$ cat config.mk
export PLATFORM = ihp-sg13g2
export DESIGN_NAME = mvu_apb_csr_bridge_flat
export DESIGN_NICKNAME = d
export VERILOG_FILES = /design/src/rtl/mvu_apb_csr_bridge_if.sv /design/src/rtl/mvu_apb_csr_bridge.sv /design/src/flat_wrapper.sv
export SDC_FILE = /design/constraint.sdc
export NUM_CORES = 1
export LEC_CHECK = 0
export BUFFER_PORTS_ARGS = -buffer_cell sg13g2_buf_2
export CAP_MARGIN = 40
export CORE_MARGIN = 20
export CORE_UTILIZATION = 35
export DETAILED_ROUTE_END_ITERATION = 7
export PLACE_DENSITY = 0.7
export SLEW_MARGIN = 20
export SYNTH_ARGS = -nofsm -noshare
export SYNTH_HDL_FRONTEND = slang
export SYNTH_SLANG_ARGS = --single-unit
$ cat constraint.sdc
create_clock -name clk -period 1.9 [get_ports clk]
set_input_delay 0.095 -clock clk [delete_from_list [all_inputs] [get_ports clk]]
set_output_delay 0.095 -clock clk [all_outputs]
set_load 0.01 [all_outputs]
$ cat src/rtl/mvu_apb_csr_bridge_if.sv
// APB completer-side bus bundle for the MVU CSR bridge.
// The master modport drives requests, and the slave modport returns ready, read data and error.
interface mvu_apb_csr_bridge_if #(
    parameter int ADDR_W = 15,
    parameter int DATA_W = 32
) ();
    logic                  psel;
    logic                  penable;
    logic                  pwrite;
    logic [ADDR_W-1:0]     paddr;
    logic [DATA_W-1:0]     pwdata;
    logic [DATA_W/8-1:0]   pstrb;
    logic                  pready;
    logic [DATA_W-1:0]     prdata;
    logic                  pslverr;

    modport master (
        output psel, penable, pwrite, paddr, pwdata, pstrb,
        input  pready, prdata, pslverr
    );

    modport slave (
        input  psel, penable, pwrite, paddr, pwdata, pstrb,
        output pready, prdata, pslverr
    );
endinterface

$ cat src/rtl/mvu_apb_csr_bridge.sv
// APB-to-CSR bridge for the MVU array. It forwards CSR accesses to the selected MVU,
// pulses a start on COMMAND writes and serves STATUS locally. Define MVU_APB_STRB_EN to honour pstrb.
module mvu_apb_csr_bridge #(
    parameter int APB_ADDR_WIDTH = 15,
    parameter int APB_DATA_WIDTH = 32,
    parameter int NMVU           = 8,
    parameter int CSR_RD_LATENCY = 1
) (
    input  logic                           clk,
    input  logic                           rst,
    mvu_apb_csr_bridge_if.slave            apb,
    output logic [$clog2(NMVU)-1:0]        csr_sel,
    output logic [11:0]                    csr_addr,
    output logic                           csr_we,
    output logic                           csr_re,
    output logic [APB_DATA_WIDTH-1:0]      csr_wdata,
    output logic [APB_DATA_WIDTH/8-1:0]    csr_wstrb,
    input  logic [NMVU*APB_DATA_WIDTH-1:0] csr_rdata,
    input  logic [NMVU-1:0]                mvu_busy,
    output logic [NMVU-1:0]                mvu_start
);
    localparam int SEL_W  = $clog2(NMVU);
    localparam int STRB_W = APB_DATA_WIDTH / 8;
    localparam int CNT_W  = $clog2(CSR_RD_LATENCY + 1);

    localparam logic [11:0] CSR_LO      = 12'hF20;
    localparam logic [11:0] CSR_HI      = 12'hF69;
    localparam logic [11:0] CSR_STATUS  = 12'hF54;
    localparam logic [11:0] CSR_COMMAND = 12'hF55;

    typedef enum logic [1:0] {
        ST_IDLE  = 2'd0,
        ST_ISSUE = 2'd1,
        ST_WAIT  = 2'd2,
        ST_RESP  = 2'd3
    } state_t;

    state_t                     state_r, state_s;
    logic [SEL_W-1:0]           sel_r;
    logic [11:0]                addr_r;
    logic                       write_r;
    logic [APB_DATA_WIDTH-1:0]  wdata_r;
    logic [STRB_W-1:0]          wstrb_r;
    logic [CNT_W-1:0]           cnt_r;
    logic [APB_DATA_WIDTH-1:0]  prdata_r;

    logic [APB_ADDR_WIDTH-1:0]  paddr_s;
    logic                       setup_s;
    logic                       err_s;
    logic                       wr_ok_s;
    logic                       start_ok_s;
    logic [APB_DATA_WIDTH-1:0]  lane_s;
    logic                       capture_s;
    logic                       pready_s;
    logic                       pslverr_s;
    logic [APB_DATA_WIDTH-1:0]  prdata_s;
    logic                       we_s;
    logic                       re_s;
    logic [NMVU-1:0]            start_s;

    assign paddr_s = apb.paddr;
    assign setup_s = apb.psel && !apb.penable;
    assign lane_s  = csr_rdata[int'(sel_r) * APB_DATA_WIDTH +: APB_DATA_WIDTH];

    // STATUS is read-only, so writing it is an error just like an out-of-range access.
    assign err_s = (addr_r < CSR_LO) || (addr_r > CSR_HI) || (write_r && (addr_r == CSR_STATUS));

`ifdef MVU_APB_STRB_EN
    assign wr_ok_s    = (wstrb_r != {STRB_W{1'b0}});
    assign start_ok_s = wstrb_r[0];
`else
    assign wr_ok_s    = 1'b1;
    assign start_ok_s = 1'b1;
`endif

    // State register
    always_ff @(posedge clk or posedge rst) begin
        if (rst) begin
            state_r <= ST_IDLE;
        end else begin
            state_r <= state_s;
        end
    end

    // Transfer latches, read-latency counter and captured read data
    always_ff @(posedge clk or posedge rst) begin
        if (rst) begin
            sel_r    <= {SEL_W{1'b0}};
            addr_r   <= 12'h000;
            write_r  <= 1'b0;
            wdata_r  <= {APB_DATA_WIDTH{1'b0}};
            wstrb_r  <= {STRB_W{1'b0}};
            cnt_r    <= {CNT_W{1'b0}};
            prdata_r <= {APB_DATA_WIDTH{1'b0}};
        end else begin
            if ((state_r == ST_IDLE) && setup_s) begin
                sel_r   <= paddr_s[12 +: SEL_W];
                addr_r  <= paddr_s[11:0];
                write_r <= apb.pwrite;
                wdata_r <= apb.pwdata;
`ifdef MVU_APB_STRB_EN
                wstrb_r <= apb.pstrb;
`else
                wstrb_r <= {STRB_W{1'b1}};
`endif
            end
            if (state_r == ST_ISSUE) begin
                cnt_r <= CNT_W'(CSR_RD_LATENCY);
            end else if (state_r == ST_WAIT) begin
                cnt_r <= cnt_r - CNT_W'(1);
            end
            if (capture_s) begin
                prdata_r <= lane_s;
            end
        end
    end

    // Next-state and bus outputs; a dropped psel abandons the transfer without a response.
    always_comb begin
        state_s   = state_r;
        capture_s = 1'b0;
        pready_s  = 1'b0;
        pslverr_s = 1'b0;
        prdata_s  = {APB_DATA_WIDTH{1'b0}};
        we_s      = 1'b0;
        re_s      = 1'b0;
        start_s   = {NMVU{1'b0}};
        case (state_r)
            ST_IDLE: begin
                if (setup_s) begin
                    state_s = ST_ISSUE;
                end else begin
                    state_s = ST_IDLE;
                end
            end
            ST_ISSUE: begin
                state_s = ST_IDLE;
                if (!apb.psel) begin
                    state_s = ST_IDLE;
                end else if (err_s) begin
                    pready_s  = 1'b1;
                    pslverr_s = 1'b1;
                end else if (write_r) begin
                    pready_s = 1'b1;
                    we_s     = wr_ok_s;
                    if ((addr_r == CSR_COMMAND) && wr_ok_s && start_ok_s) begin
                        start_s = {{(NMVU-1){1'b0}}, 1'b1} << sel_r;
                    end else begin
                        start_s = {NMVU{1'b0}};
                    end
                end else if (addr_r == CSR_STATUS) begin
                    pready_s = 1'b1;
                    prdata_s = {{(APB_DATA_WIDTH-1){1'b0}}, mvu_busy[sel_r]};
                end else begin
                    re_s    = 1'b1;
                    state_s = ST_WAIT;
                end
            end
            ST_WAIT: begin
                if (!apb.psel) begin
                    state_s = ST_IDLE;
                end else if (cnt_r == CNT_W'(1)) begin
                    capture_s = 1'b1;
                    state_s   = ST_RESP;
                end else begin
                    state_s = ST_WAIT;
                end
            end
            ST_RESP: begin
                state_s = ST_IDLE;
                if (apb.psel) begin
                    pready_s = 1'b1;
                    prdata_s = prdata_r;
                end else begin
                    pready_s = 1'b0;
                end
            end
            default: begin
                state_s = ST_IDLE;
            end
        endcase
    end

    assign apb.pready  = pready_s;
    assign apb.pslverr = pslverr_s;
    assign apb.prdata  = prdata_s;
    assign csr_we      = we_s;
    assign csr_re      = re_s;
    assign mvu_start   = start_s;
    assign csr_sel     = sel_r;
    assign csr_addr    = addr_r;
    assign csr_wdata   = wdata_r;
    assign csr_wstrb   = wstrb_r;
endmodule

$ cat src/flat_wrapper.sv
// flat-port wrapper written by rule: the top's interface ports become plain ports
module mvu_apb_csr_bridge_flat 
#(
    parameter int APB_ADDR_WIDTH = 15,
    parameter int APB_DATA_WIDTH = 32,
    parameter int NMVU           = 8,
    parameter int CSR_RD_LATENCY = 1
)
  (clk, rst, csr_sel, csr_addr, csr_we, csr_re, csr_wdata, csr_wstrb, csr_rdata, mvu_busy, mvu_start, apb_psel, apb_penable, apb_pwrite, apb_paddr, apb_pwdata, apb_pstrb, apb_pready, apb_prdata, apb_pslverr);
  mvu_apb_csr_bridge_if #(.ADDR_W(15), .DATA_W(32)) apb_i ();
  input  logic clk;
  input  logic rst;
  output logic [$clog2(NMVU)-1:0] csr_sel;
  output logic [11:0] csr_addr;
  output logic csr_we;
  output logic csr_re;
  output logic [APB_DATA_WIDTH-1:0] csr_wdata;
  output logic [APB_DATA_WIDTH/8-1:0] csr_wstrb;
  input  logic [NMVU*APB_DATA_WIDTH-1:0] csr_rdata;
  input  logic [NMVU-1:0] mvu_busy;
  output logic [NMVU-1:0] mvu_start;
  input wire logic [$bits(apb_i.psel)-1:0] apb_psel;
  input wire logic [$bits(apb_i.penable)-1:0] apb_penable;
  input wire logic [$bits(apb_i.pwrite)-1:0] apb_pwrite;
  input wire logic [$bits(apb_i.paddr)-1:0] apb_paddr;
  input wire logic [$bits(apb_i.pwdata)-1:0] apb_pwdata;
  input wire logic [$bits(apb_i.pstrb)-1:0] apb_pstrb;
  output wire logic [$bits(apb_i.pready)-1:0] apb_pready;
  output wire logic [$bits(apb_i.prdata)-1:0] apb_prdata;
  output wire logic [$bits(apb_i.pslverr)-1:0] apb_pslverr;
  assign apb_i.psel = apb_psel;
  assign apb_i.penable = apb_penable;
  assign apb_i.pwrite = apb_pwrite;
  assign apb_i.paddr = apb_paddr;
  assign apb_i.pwdata = apb_pwdata;
  assign apb_i.pstrb = apb_pstrb;
  assign apb_pready = apb_i.pready;
  assign apb_prdata = apb_i.prdata;
  assign apb_pslverr = apb_i.pslverr;
  mvu_apb_csr_bridge #(.APB_ADDR_WIDTH(APB_ADDR_WIDTH), .APB_DATA_WIDTH(APB_DATA_WIDTH), .NMVU(NMVU), .CSR_RD_LATENCY(CSR_RD_LATENCY)) u_core (.clk(clk), .rst(rst), .apb(apb_i), .csr_sel(csr_sel), .csr_addr(csr_addr), .csr_we(csr_we), .csr_re(csr_re), .csr_wdata(csr_wdata), .csr_wstrb(csr_wstrb), .csr_rdata(csr_rdata), .mvu_busy(mvu_busy), .mvu_start(mvu_start));
endmodule
==> key figures, run 1 <==
Drt
  • Detailed-route wire length: about 35000 µm
  • Total number of vias: 5597
  • Routed wirelength normalized by instance count: roughly 35 µm
  • Routed Antenna Nets: 0
  • Total Metal4 wirelength after detailed routing: around 700 µm
  • Wire length on Metal2: 18600 µm
  • Drc violations: 0
  • Metal3 Routed Length: 15800 µm
  • Detailed-routing iteration count for the pre-antenna-repair pass: 4
  • Number of violations reported at the end of detailed-routing iteration 0: 289
  • Routed vias/inst: around 5.6

Global routing
  • Routing usage on Metal2: 25.0%
  • Wire length of the first global-routing pass: 48800 µm
  • Overflow after GRT: 0
  • Total GRT Usage: 10.4%
  • Antenna violations before repair: 0
  • Pin count of the biggest net entering global routing: 17
  • GRT Metal4 Usage: 0.392%
  • Busiest grt layer: Metal2
  • Grt Metal3 use: ~17%
  • Number of global-route vias before repair: 6101

Timing
  • Setup repair after global routing missed its margin: no
  • Post-route minimum period: 1.59 ns
  • Max transition margin: 86.6%
  • Number of max-fanout violations in the final report: 1
  • Hold Fails Final Rpt: 0
  • Max Clock Skew: 0.0172 ns
  • Worst slew pin tran: 0.336 ns
  • Post-Route Hold Slack: 0.0532 ns
  • Ratio of final minimum period to clock period: between 80 and 90%
  • Number of pins with negative max-slew slack in the final report: 0
  • Highest Clock Rate: around 630 MHz
  • Fin Setup TNS: 0 ns
  • Finish-stage setup viols: 0

Placement
  • HPWL after detailed placement: 29200 µm
  • Final Wtd Congestion: 0.670
  • Number of buffers added on ports: 410

Run
  • Max-capacitance violation count: 0

CTS
  • TritonCTS clock tree: done
  • Max clock buf depth: 2
  • CTS Root Buffer Type: sg13g2_buf_8
  • Skew-Pair Late Insertion Delay: 0.30 ns
  • Clock Pin Slew Worst Setup and Hold Paths: 0.03 ns
  • CTS H-tree lvls: 4
  • Number of setup buffers added after CTS: 0
  • Number of CTS-inserted buffers: 17
  • Sink Count: 84

Layout
  • Final Util: 56.6%
  • Fraction of final layout cells with drive strength greater than 1: about 45%
  • Most common library cell in the layout ignoring fill and taps: sg13g2_buf_2
  • Fillers: 1430
  • Diodes inserted: 0
  • Sequential cell area in the final layout: 4120 µm²
  • Area taken by multi-input logic gates: between 5000 and 6000 µm²
  • Net count reported at finish: 1305
  • Layout overhead on the synthesized area: 55.4%
  • Commonest cells after routing, fill and taps aside: 419 x sg13g2_buf_2, 84 x sg13g2_dfrbpq_1, 69 x sg13g2_buf_1

Floorplan
  • Tap cells: 0
  • Die outline area: 43500 µm²
  • Die span in x: 209 µm
  • Initial cell density of the core: 36.4%
  • DIE HEIGHT: 209 µm
  • Cell row count: between 40 and 50
  • Core footprint: 27300 µm²
  • # IOs: 415

Setup path
  • Count of cells along the worst register-to-register path: 7
  • CP Capture Type: output port
  • Endpoint arrival time on the critical path: 1.49 ns
  • Flop2flop setup slack: 0.53 ns
  • Biggest fanout along the worst timing path: 8
  • CP startpoint kind: flip-flop
  • Endpoint of the worst-slack reg-to-reg timing path: u_core.prdata_r[18]
  • Crit Path Class: flip-flop to output port
  • R2R Path Start: u_core.state_r[1]
  • Worst path required time: 1.80 ns

Synth
  • Gate Count Post-Synth: about 470
  • Mean Syn Cell Area: 21.1 µm²
  • Number of nets in the synthesized netlist: 791
  • Synthesized area: 9950 µm²
  • YS warnings: 1
  • Sequential element share of the synthesized area: between 40% and 50%
  • Yosys reg bits: 84
  • Top flip-flop cell by instance count after synthesis: sg13g2_dfrbpq_1
  • Number of distinct library cells after synthesis: 30

Min path
  • Hold path depth: 3
  • Endpoint, Worst Hold: u_core.state_r[1]
  • Kind of path behind the tightest hold check: input pin to flip-flop
  • Min-delay src: apb_psel

Outcome
  • Status: finished with violations
  • Violations in the final reports: fanout limit

Pwr
  • Total power per unit cell area: 406 nW/µm²
  • Worst vdd rail ir drop: 6780 µV
  • Static leakage power: 880 nW
==> cells in the mapped netlist (2+ instances only) <==
| library cell | instances | area [µm²] |
|---|---|---|
| sg13g2_a21o_1 | 2 | 25.4 |
| sg13g2_a21oi_1 | 67 | 608 |
| sg13g2_and2_1 | 67 | 608 |
| sg13g2_buf_1 | 15 | 109 |
| sg13g2_buf_2 | 22 | 200 |
| sg13g2_buf_4 | 4 | 58.1 |
| sg13g2_buf_8 | 4 | 94.3 |
| sg13g2_dfrbpq_1 | 84 | 4120 |
| sg13g2_inv_1 | 5 | 27.2 |
| sg13g2_mux2_1 | 45 | 816 |
| sg13g2_mux4_1 | 65 | 2480 |
| sg13g2_nand2_1 | 7 | 50.8 |
| sg13g2_nand2b_1 | 7 | 63.5 |
| sg13g2_nand4_1 | 2 | 21.8 |
| sg13g2_nor2_1 | 41 | 298 |
| sg13g2_nor2b_1 | 4 | 36.3 |
| sg13g2_nor3_2 | 3 | 49.0 |
| sg13g2_nor4_1 | 6 | 65.3 |
| sg13g2_o21ai_1 | 7 | 63.5 |
| sg13g2_or2_1 | 3 | 27.2 |
| sg13g2_or3_1 | 2 | 25.4 |
==> where the power goes <==
part | switching (mW) | internal [mW] | total [mW]
Clock | 0.591 | 1.28 | 1.87
Combinational | 0.618 | 1.02 | 1.63
Sequential | 0.104 | 2.67 | 2.77
==> state kept, by name, indices dropped and copies added, names as in the netlist <==
register,flops
u_core.write_r,1
u_core.csr_wstrb,1
u_core.cnt_r,1
u_core.csr_addr,12
u_core.state_r,2
u_core.csr_wdata,32
u_core.csr_sel,3
u_core.prdata_r,32
==> worst max-delay path by stage <==
stage,from,to,cells past startpoint
after floorplan,rst,u_core.cnt_r,1
after global placement,u_core.csr_sel[0],u_core.prdata_r[31],6
after detailed placement,u_core.csr_sel[0],u_core.prdata_r[20],6
after CTS,u_core.state_r[0],apb_prdata[10],6
after global routing,u_core.state_r[1],mvu_start[1],5
final,u_core.csr_sel[1],apb_prdata[0],6
==> repair_timing <==
action                    CTS  global route
hold endpoints to repair   45             3
hold buffers               45             3
resized for setup           0             0
==> cell families after synthesis <==
group | count (synthesis) | share of synthesized area (%)
buf+inv | 51 | 4.98
compound gates | 77 | 7.15
flops | 84 | 41.4
simple gates | 149 | 13.4
mux | 110 | 33.1
==> layer usage <==
metal | vias up | share of wire (%)
Metal1 | 2917 | -
Metal2 | 2594 | 53
Metal3 | 86 | 45
Metal4 | 0 | 2.0
Metal5 | - | 0
==> per-stage QoR <==
step	std cells	cell area [µm²]	setup WS (ns)	power (mW)
floorplan	471	9950	0.142	3.80
global placement	916	13900	0.549	4.33
detailed placement	918	13900	0.529	4.35
CTS	992	15400	0.303	6.29
global route	995	15500	0.206	6.51
finish	995	15500	0.314	6.28
==> worst max-delay path, cell delays in order, from the launching register on <==
cell and delay (ns):
sg13g2_dfrbpq_1 0.34, sg13g2_buf_1 0.26, sg13g2_nand2b_1 0.15, sg13g2_or3_1 0.10, sg13g2_and4_1 0.16, sg13g2_a21o_1 0.11
sg13g2_buf_2 0.08
==> final cells by class <==
class | instances | area share [%]
Multi-Input combinational cell | 336 | 34.5
Timing Repair Buffer | 540 | 33.4
Sequential cell | 84 | 26.6
Clock buffer | 17 | 4.85
Clock inverter | 12 | 0.422
Inverter | 6 | 0.223
Power figures use the tool's default switching activity.
==> run 2, diff against run 1 <==
Settings changed: PLACE_DENSITY 0.7 to 0.67.
Clock period 1.9 ns to 1.5 ns, I/O delays scaled along.
==> run 2 against run 1 <==
  * The flow still finishes with violations (fanout limit)
  * Largest power group unchanged
  * Sequential share of layout area down 0.23 points
  * Total power up 27%
  * Cell count up 0.30%
  * Die area unchanged
  * Hold slack worse by 0.011 ns
  * Clock skew down 0.011 ns
  * Sequential power up 27%
  * Non-clock buffer count up 3
  * Count of clock-buffer cells in the layout unchanged
  * Routed wire length down 1.2%
  * Utilization up 0.49 points
==> key figures, run 2 (synthesis gave the netlist of run 1 again) <==
Layout
  • Fraction of final layout cells with drive strength greater than 1: 46.7% (+1.9 points)
  • Net count reported at finish: 1308 (+0.23%)
  • Non-Filler Cell Area, Final: 15600 µm² (+0.87%)
  • Layout overhead on the synthesized area: 56.8%
  • Final Util: 57.1% (+0.49 points)
  • Sequential cell area in the final layout: 4120 µm² (unchanged)
  • Post-layout instance count excluding filler cells: 998 (+0.30%)
  • Commonest cells after routing, fill and taps aside: 428 x sg13g2_buf_2, 84 x sg13g2_dfrbpq_1, 67 x sg13g2_a21oi_1
  • Area taken by multi-input logic gates: 5340 µm² (about the same)
  • Fillers: 1456 (+1.8%)
  • Most common library cell in the layout ignoring fill and taps: sg13g2_buf_2
  • Diodes inserted: 0 (unchanged)

Placement
  • Cell area after placement: 14000 µm² (+0.72%)
  • Final Wtd Congestion: 0.653 (-2.5%)
  • Number of cells after detailed placement: 919 (+0.11%)
  • Worst setup slack before clock tree synthesis: 0.236 ns (-0.293 ns)
  • Number of buffers added on ports: 410 (unchanged)
  • HPWL after detailed placement: 28700 µm (-1.9%)

Drt
  • Total number of vias: 5461 (-2.4%)
  • Detailed-routing iteration count for the pre-antenna-repair pass: 4 (unchanged)
  • Routed vias/inst: 5.47 (-2.7%)
  • Routed Antenna Nets: 0 (unchanged)
  • Drc violations: 0 (unchanged)
  • Routed wirelength normalized by instance count: 34.8 µm (-1.5%)
  • Highest layer used for signal routing: Metal5
  • Total Metal4 wirelength after detailed routing: 361 µm (-48%)
  • Metal3 Routed Length: 16000 µm (+1.6%)
  • Number of violations reported at the end of detailed-routing iteration 0: 224 (-22%)
  • Detailed-route wire length: 34700 µm (-1.2%)
  • Wire length on Metal2: 18300 µm (-1.9%)

CTS
  • CTS H-tree lvls: 4 (unchanged)
  • Max clock buf depth: 2 (unchanged)
  • CTS Root Buffer Type: sg13g2_buf_8
  • Skew-Pair Late Insertion Delay: 0.29 ns (about the same)
  • TritonCTS clock tree: done
  • Sink Count: 84 (unchanged)
  • Number of CTS-inserted buffers: 17 (unchanged)
  • Clock Pin Slew Worst Setup and Hold Paths: 0.03 ns (about the same)

Floorplan
  • Tap cells: 0 (unchanged)
  • Cell row count: 43 (unchanged)
  • DIE HEIGHT: 209 µm (unchanged)
  • Core footprint: 27300 µm² (unchanged)
  • # IOs: 415 (unchanged)
  • Die span in x: 209 µm (unchanged)
  • Initial cell density of the core: 36.4% (unchanged)
  • Die outline area: 43500 µm² (unchanged)

Global routing
  • Total GRT Usage: 10.3% (-0.11 points)
  • Overflow after GRT: 0 (unchanged)
  • Number of global-route vias before repair: 6162 (+1.0%)
  • Wire length of the first global-routing pass: 48500 µm (-0.47%)
  • Antenna violations before repair: 0 (unchanged)
  • Pin count of the biggest net entering global routing: 17 (unchanged)

Setup path
  • CP startpoint kind: flip-flop
  • Critical path's largest stage delay: 0.27 ns (-0.07 ns)
  • CP Capture Type: output port
  • Cell-by-cell listing of the critical path: nand2b_1 -> nor4_1 -> and4_1 -> a21o_1 -> buf_2
  • Count of cells along the worst register-to-register path: 6 (-1)
  • Slowest cell on crit path: sg13g2_nor4_1
  • Crit Path Class: flip-flop to output port
  • Biggest fanout along the worst timing path: 6 (-2)
  • Worst path required time: 1.42 ns (-0.38 ns)
  • Endpoint arrival time on the critical path: 1.36 ns (-0.13 ns)

Timing
  • Highest Clock Rate: roughly 700 MHz
  • Max transition margin: 88.5% (+1.9 points)
  • Worst slew pin tran: 0.289 ns (-0.0476 ns)
  • Post-Route Hold Slack: 0.0419 ns (-0.0113 ns)
  • Setup repair after global routing missed its margin: yes
  • Max Clock Skew: 0.00600 ns (-0.0112 ns)
  • Number of pins with negative max-slew slack in the final report: 0 (unchanged)
  • Hold Fails Final Rpt: 0 (unchanged)
  • Number of max-fanout violations in the final report: 1 (unchanged)
  • Post-route minimum period: 1.44 ns
  • Ratio of final minimum period to clock period: between 90% and 100%
  • Fin Setup TNS: 0 ns (unchanged)
  • Finish-stage setup viols: 0 (unchanged)
  • Worst setup slack after layout: 0.0636 ns (-0.250 ns)

Pwr
  • Total power per unit cell area: 510 nW/µm² (+26%)
  • Design Power: 7.96 mW (+27%)
  • Static leakage power: 865 nW (-1.7%)
  • Worst vdd rail ir drop: 6260 µV (-7.7%)

Outcome
  • Violations in the final reports: fanout limit
  • Status: finished with violations

Min path
  • Kind of path behind the tightest hold check: input pin to flip-flop
  • Hold path depth: 3 (unchanged)

Run
  • Max-capacitance violation count: 0 (unchanged)
-- run 2: path summary, 6_finish.rpt --
check	startpoint	slack, ns	endpoint
max in group asynchronous	rst	0.91	u_core.csr_addr[0]
setup / recovery	u_core.csr_addr[6]	0.06	apb_prdata[0]
setup reg to reg	u_core.csr_sel[0]	0.22	u_core.prdata_r[8]
hold / removal	apb_psel	0.04	u_core.state_r[1]
hold reg to reg	u_core.prdata_r[6]	0.30	u_core.prdata_r[6]
min in group asynchronous	rst	0.08	u_core.prdata_r[20]
-- run 2: worst max-delay path, delay by kind of cell (launching register included) --
family / cells / cell delay, ns
flops: 1 / 0.25
buf+inv: 1 / 0.09
simple gates: 3 / 0.62
compound gates: 1 / 0.10
-- run 2: power by group --
group / switching [mW] / internal, mW
clock network: 0.735 / 1.62
logic: 0.800 / 1.30
registers: 0.125 / 3.38
total: 1.66 / 6.30
-- run 2: layer usage --
layer / GRT usage (%) / vias up
Metal5: 0 / -
Metal4: 0.0412 / 2
Metal3: 17.2 / 57
Metal2: 24.5 / 2477
Metal1: - / 2925
-- run 2: layout make-up --
| class | instances | share of cell area (%) |
|---|---|---|
| timing repair buffer | 543 | 33.9 |
| sequential | 84 | 26.4 |
| multi-input combinational | 336 | 34.2 |
| inverter | 6 | 0.233 |
| clock buffer | 17 | 4.80 |
| clock inverter | 12 | 0.419 |
-- run 2: timing repair --
action,4_1_cts,5_1_grt
cloned,0,0
pin swaps,1,3
resized for setup,0,4
setup buffers,1,1
hold buffers,48,0
endpoints found under the setup margin,4,33
endpoints found under the hold margin,48,0
==> run 3, diff against run 2 <==
Settings changed: CELL_PAD_IN_SITES_DETAIL_PLACEMENT set to 1, CELL_PAD_IN_SITES_GLOBAL_PLACEMENT set to 2, CORE_UTILIZATION 35 to 27, PLACE_DENSITY 0.67 to 0.82.
==> run 3 against run 2 <==
  * The run still ends with fanout limit unresolved
  * Cell count grew 0.90%
  * Clock power grew 2%
  * Flip-flop and latch count is the same
  * Non-clock buffer count grew 9
  * First-iteration DRC count shrank 7.1%
  * Critical path depth grew 1
  * Register-to-register slack gained 0.07 ns
  * Utilization shrank 14 points
  * Sequential power is essentially flat
  * Via count grew 2.6%
==> key figures, run 3 (synthesis gave the netlist of run 1 again) <==
Timing
  • Worst slew pin tran: 0.297 ns (+0.00825 ns)
  • Worst setup slack after layout: 0.0801 ns (+0.0164 ns)
  • Ratio of final minimum period to clock period: 94.7% (-1.1 points)
  • Post-route minimum period: 1.42 ns (-0.0164 ns)
  • Number of pins with negative max-slew slack in the final report: 0 (unchanged)
  • Post-Route Hold Slack: 0.0400 ns (-0.00183 ns)
  • Number of max-fanout violations in the final report: 1 (unchanged)
  • Setup repair after global routing missed its margin: yes
  • Max Clock Skew: 0.00365 ns (-0.00235 ns)
  • Max transition margin: 88.2% (-0.33 points)
  • Highest Clock Rate: 704 MHz (+1.2%)
  • Hold Fails Final Rpt: 0 (unchanged)
  • Finish-stage setup viols: 0 (unchanged)
  • Fin Setup TNS: 0 ns (unchanged)

Pwr
  • Worst vdd rail ir drop: 10300 µV (+64%)
  • Design Power: 8.03 mW (+0.87%)
  • Static leakage power: 1320 nW (+52%)
  • Total power per unit cell area: 513 nW/µm² (+0.48%)

Global routing
  • Overflow after GRT: 0 (unchanged)
  • Number of global-route vias before repair: 6415 (+4.1%)
  • Antenna violations before repair: 0 (unchanged)
  • Pin count of the biggest net entering global routing: 17 (unchanged)
  • Wire length of the first global-routing pass: 54800 µm (+13%)
  • Total GRT Usage: 9.28% (-0.97 points)

Layout
  • Commonest cells after routing, fill and taps aside: 436 x sg13g2_buf_2, 83 x sg13g2_dfrbpq_1, 67 x sg13g2_a21oi_1
  • Sequential cell area in the final layout: 4120 µm² (about the same)
  • Final Util: 43.3% (-14 points)
  • Non-Filler Cell Area, Final: 15700 µm² (+0.38%)
  • Fillers: 2499 (+72%)
  • Fraction of final layout cells with drive strength greater than 1: 47.0% (+0.28 points)
  • Area taken by multi-input logic gates: 5360 µm² (+0.31%)
  • Post-layout instance count excluding filler cells: 1007 (+0.90%)
  • Diodes inserted: 0 (unchanged)
  • Layout overhead on the synthesized area: 57.4%
  • Most common library cell in the layout ignoring fill and taps: sg13g2_buf_2
  • Net count reported at finish: 1317 (+0.69%)

Setup path
  • CP startpoint kind: flip-flop
  • Worst path required time: 1.42 ns (about the same)
  • Biggest fanout along the worst timing path: 5 (-1)
  • Endpoint arrival time on the critical path: 1.34 ns (-0.02 ns)
  • Crit Path Class: flip-flop to output port
  • CP Capture Type: output port
  • Count of cells along the worst register-to-register path: 6 (unchanged)

Floorplan
  • Tap cells: 0 (unchanged)
  • # IOs: 415 (unchanged)
  • DIE HEIGHT: 232 µm (+11%)
  • Die outline area: 53800 µm² (+24%)
  • Initial cell density of the core: 27.5% (-8.9 points)
  • Die span in x: 232 µm (+11%)
  • Core footprint: 36200 µm² (+33%)
  • Cell row count: 50 (+16%)

Drt
  • Total number of vias: 5604 (+2.6%)
  • Drc violations: 0 (unchanged)
  • Number of violations reported at the end of detailed-routing iteration 0: 208 (-7.1%)
  • Routed vias/inst: 5.57 (+1.7%)
  • Routed wirelength normalized by instance count: 38.6 µm (+11%)
  • Detailed-routing iteration count for the pre-antenna-repair pass: 4 (unchanged)
  • Detailed-route wire length: 38800 µm (+12%)
  • Routed Antenna Nets: 0 (unchanged)

CTS
  • TritonCTS clock tree: done
  • Sink Count: 84 (unchanged)
  • Clock Pin Slew Worst Setup and Hold Paths: 0.03 ns (about the same)
  • Max clock buf depth: 2 (unchanged)
  • CTS H-tree lvls: 4 (unchanged)
  • Number of CTS-inserted buffers: 17 (unchanged)
  • Skew-Pair Late Insertion Delay: 0.29 ns (about the same)
  • CTS Root Buffer Type: sg13g2_buf_8

Run
  • Max-capacitance violation count: 0 (unchanged)

Min path
  • Kind of path behind the tightest hold check: input pin to flip-flop
  • Hold path depth: 3 (unchanged)

Placement
  • Number of buffers added on ports: 410 (unchanged)
  • Number of cells after detailed placement: 923 (+0.44%)
  • HPWL after detailed placement: 31800 µm (+11%)
  • Cell area after placement: 14000 µm² (about the same)
  • Worst setup slack before clock tree synthesis: 0.184 ns (-0.0518 ns)
  • Final Wtd Congestion: 0.649 (-0.58%)

Outcome
  • Violations in the final reports: fanout limit
  • Status: finished with violations
run 3: timing repair:
item | CTS | global route
hold endpoints to repair | 48 | 0
hold buffers | 48 | 0
pin swaps | 1 | 3
setup buffers | 3 | 4
gates resized for setup | 1 | 9
endpoints found under the setup margin | 9 | 34
run 3: metal layers:
metal	track usage, %	wire length, µm
Metal4	0	196
Metal3	15.1	17600
Metal2	22.8	21000
Metal5	0	0
run 3: power by group:
group	internal, mW	total (mW)	switching (mW)
Combinational	1.30	2.13	0.832
Clock	1.62	2.39	0.768
Sequential	3.38	3.51	0.132
run 3: path summary, 6_finish.rpt:
check | to | slack, ns | from
max | mvu_start[0] | 0.08 | u_core.csr_addr[5]
min | u_core.state_r[1] | 0.04 | apb_psel
max reg2reg | u_core.prdata_r[24] | 0.29 | u_core.csr_sel[1]
min reg2reg | u_core.prdata_r[28] | 0.30 | u_core.prdata_r[28]
max in group asynchronous | u_core.csr_wdata[8] | 0.98 | rst
min in group asynchronous | u_core.csr_addr[9] | 0.18 | rst
run 3: critical path: stages, from the launching register on:
cell	delay [ns]
sg13g2_dfrbpq_1	0.21
sg13g2_nand2b_2	0.15
sg13g2_nor4_2	0.18
sg13g2_nand4_1	0.17
sg13g2_buf_2	0.13
sg13g2_nor3_2	0.08
sg13g2_buf_2	0.12
run 3: cell type report:
| type | count | share of cell area [%] |
|---|---|---|
| sequential | 84 | 26.3 |
| inverter | 6 | 0.232 |
| clock buffer | 17 | 4.79 |
| multi-input combinational | 336 | 34.2 |
| clock inverter | 12 | 0.417 |
| timing repair buffer | 552 | 34.1 |
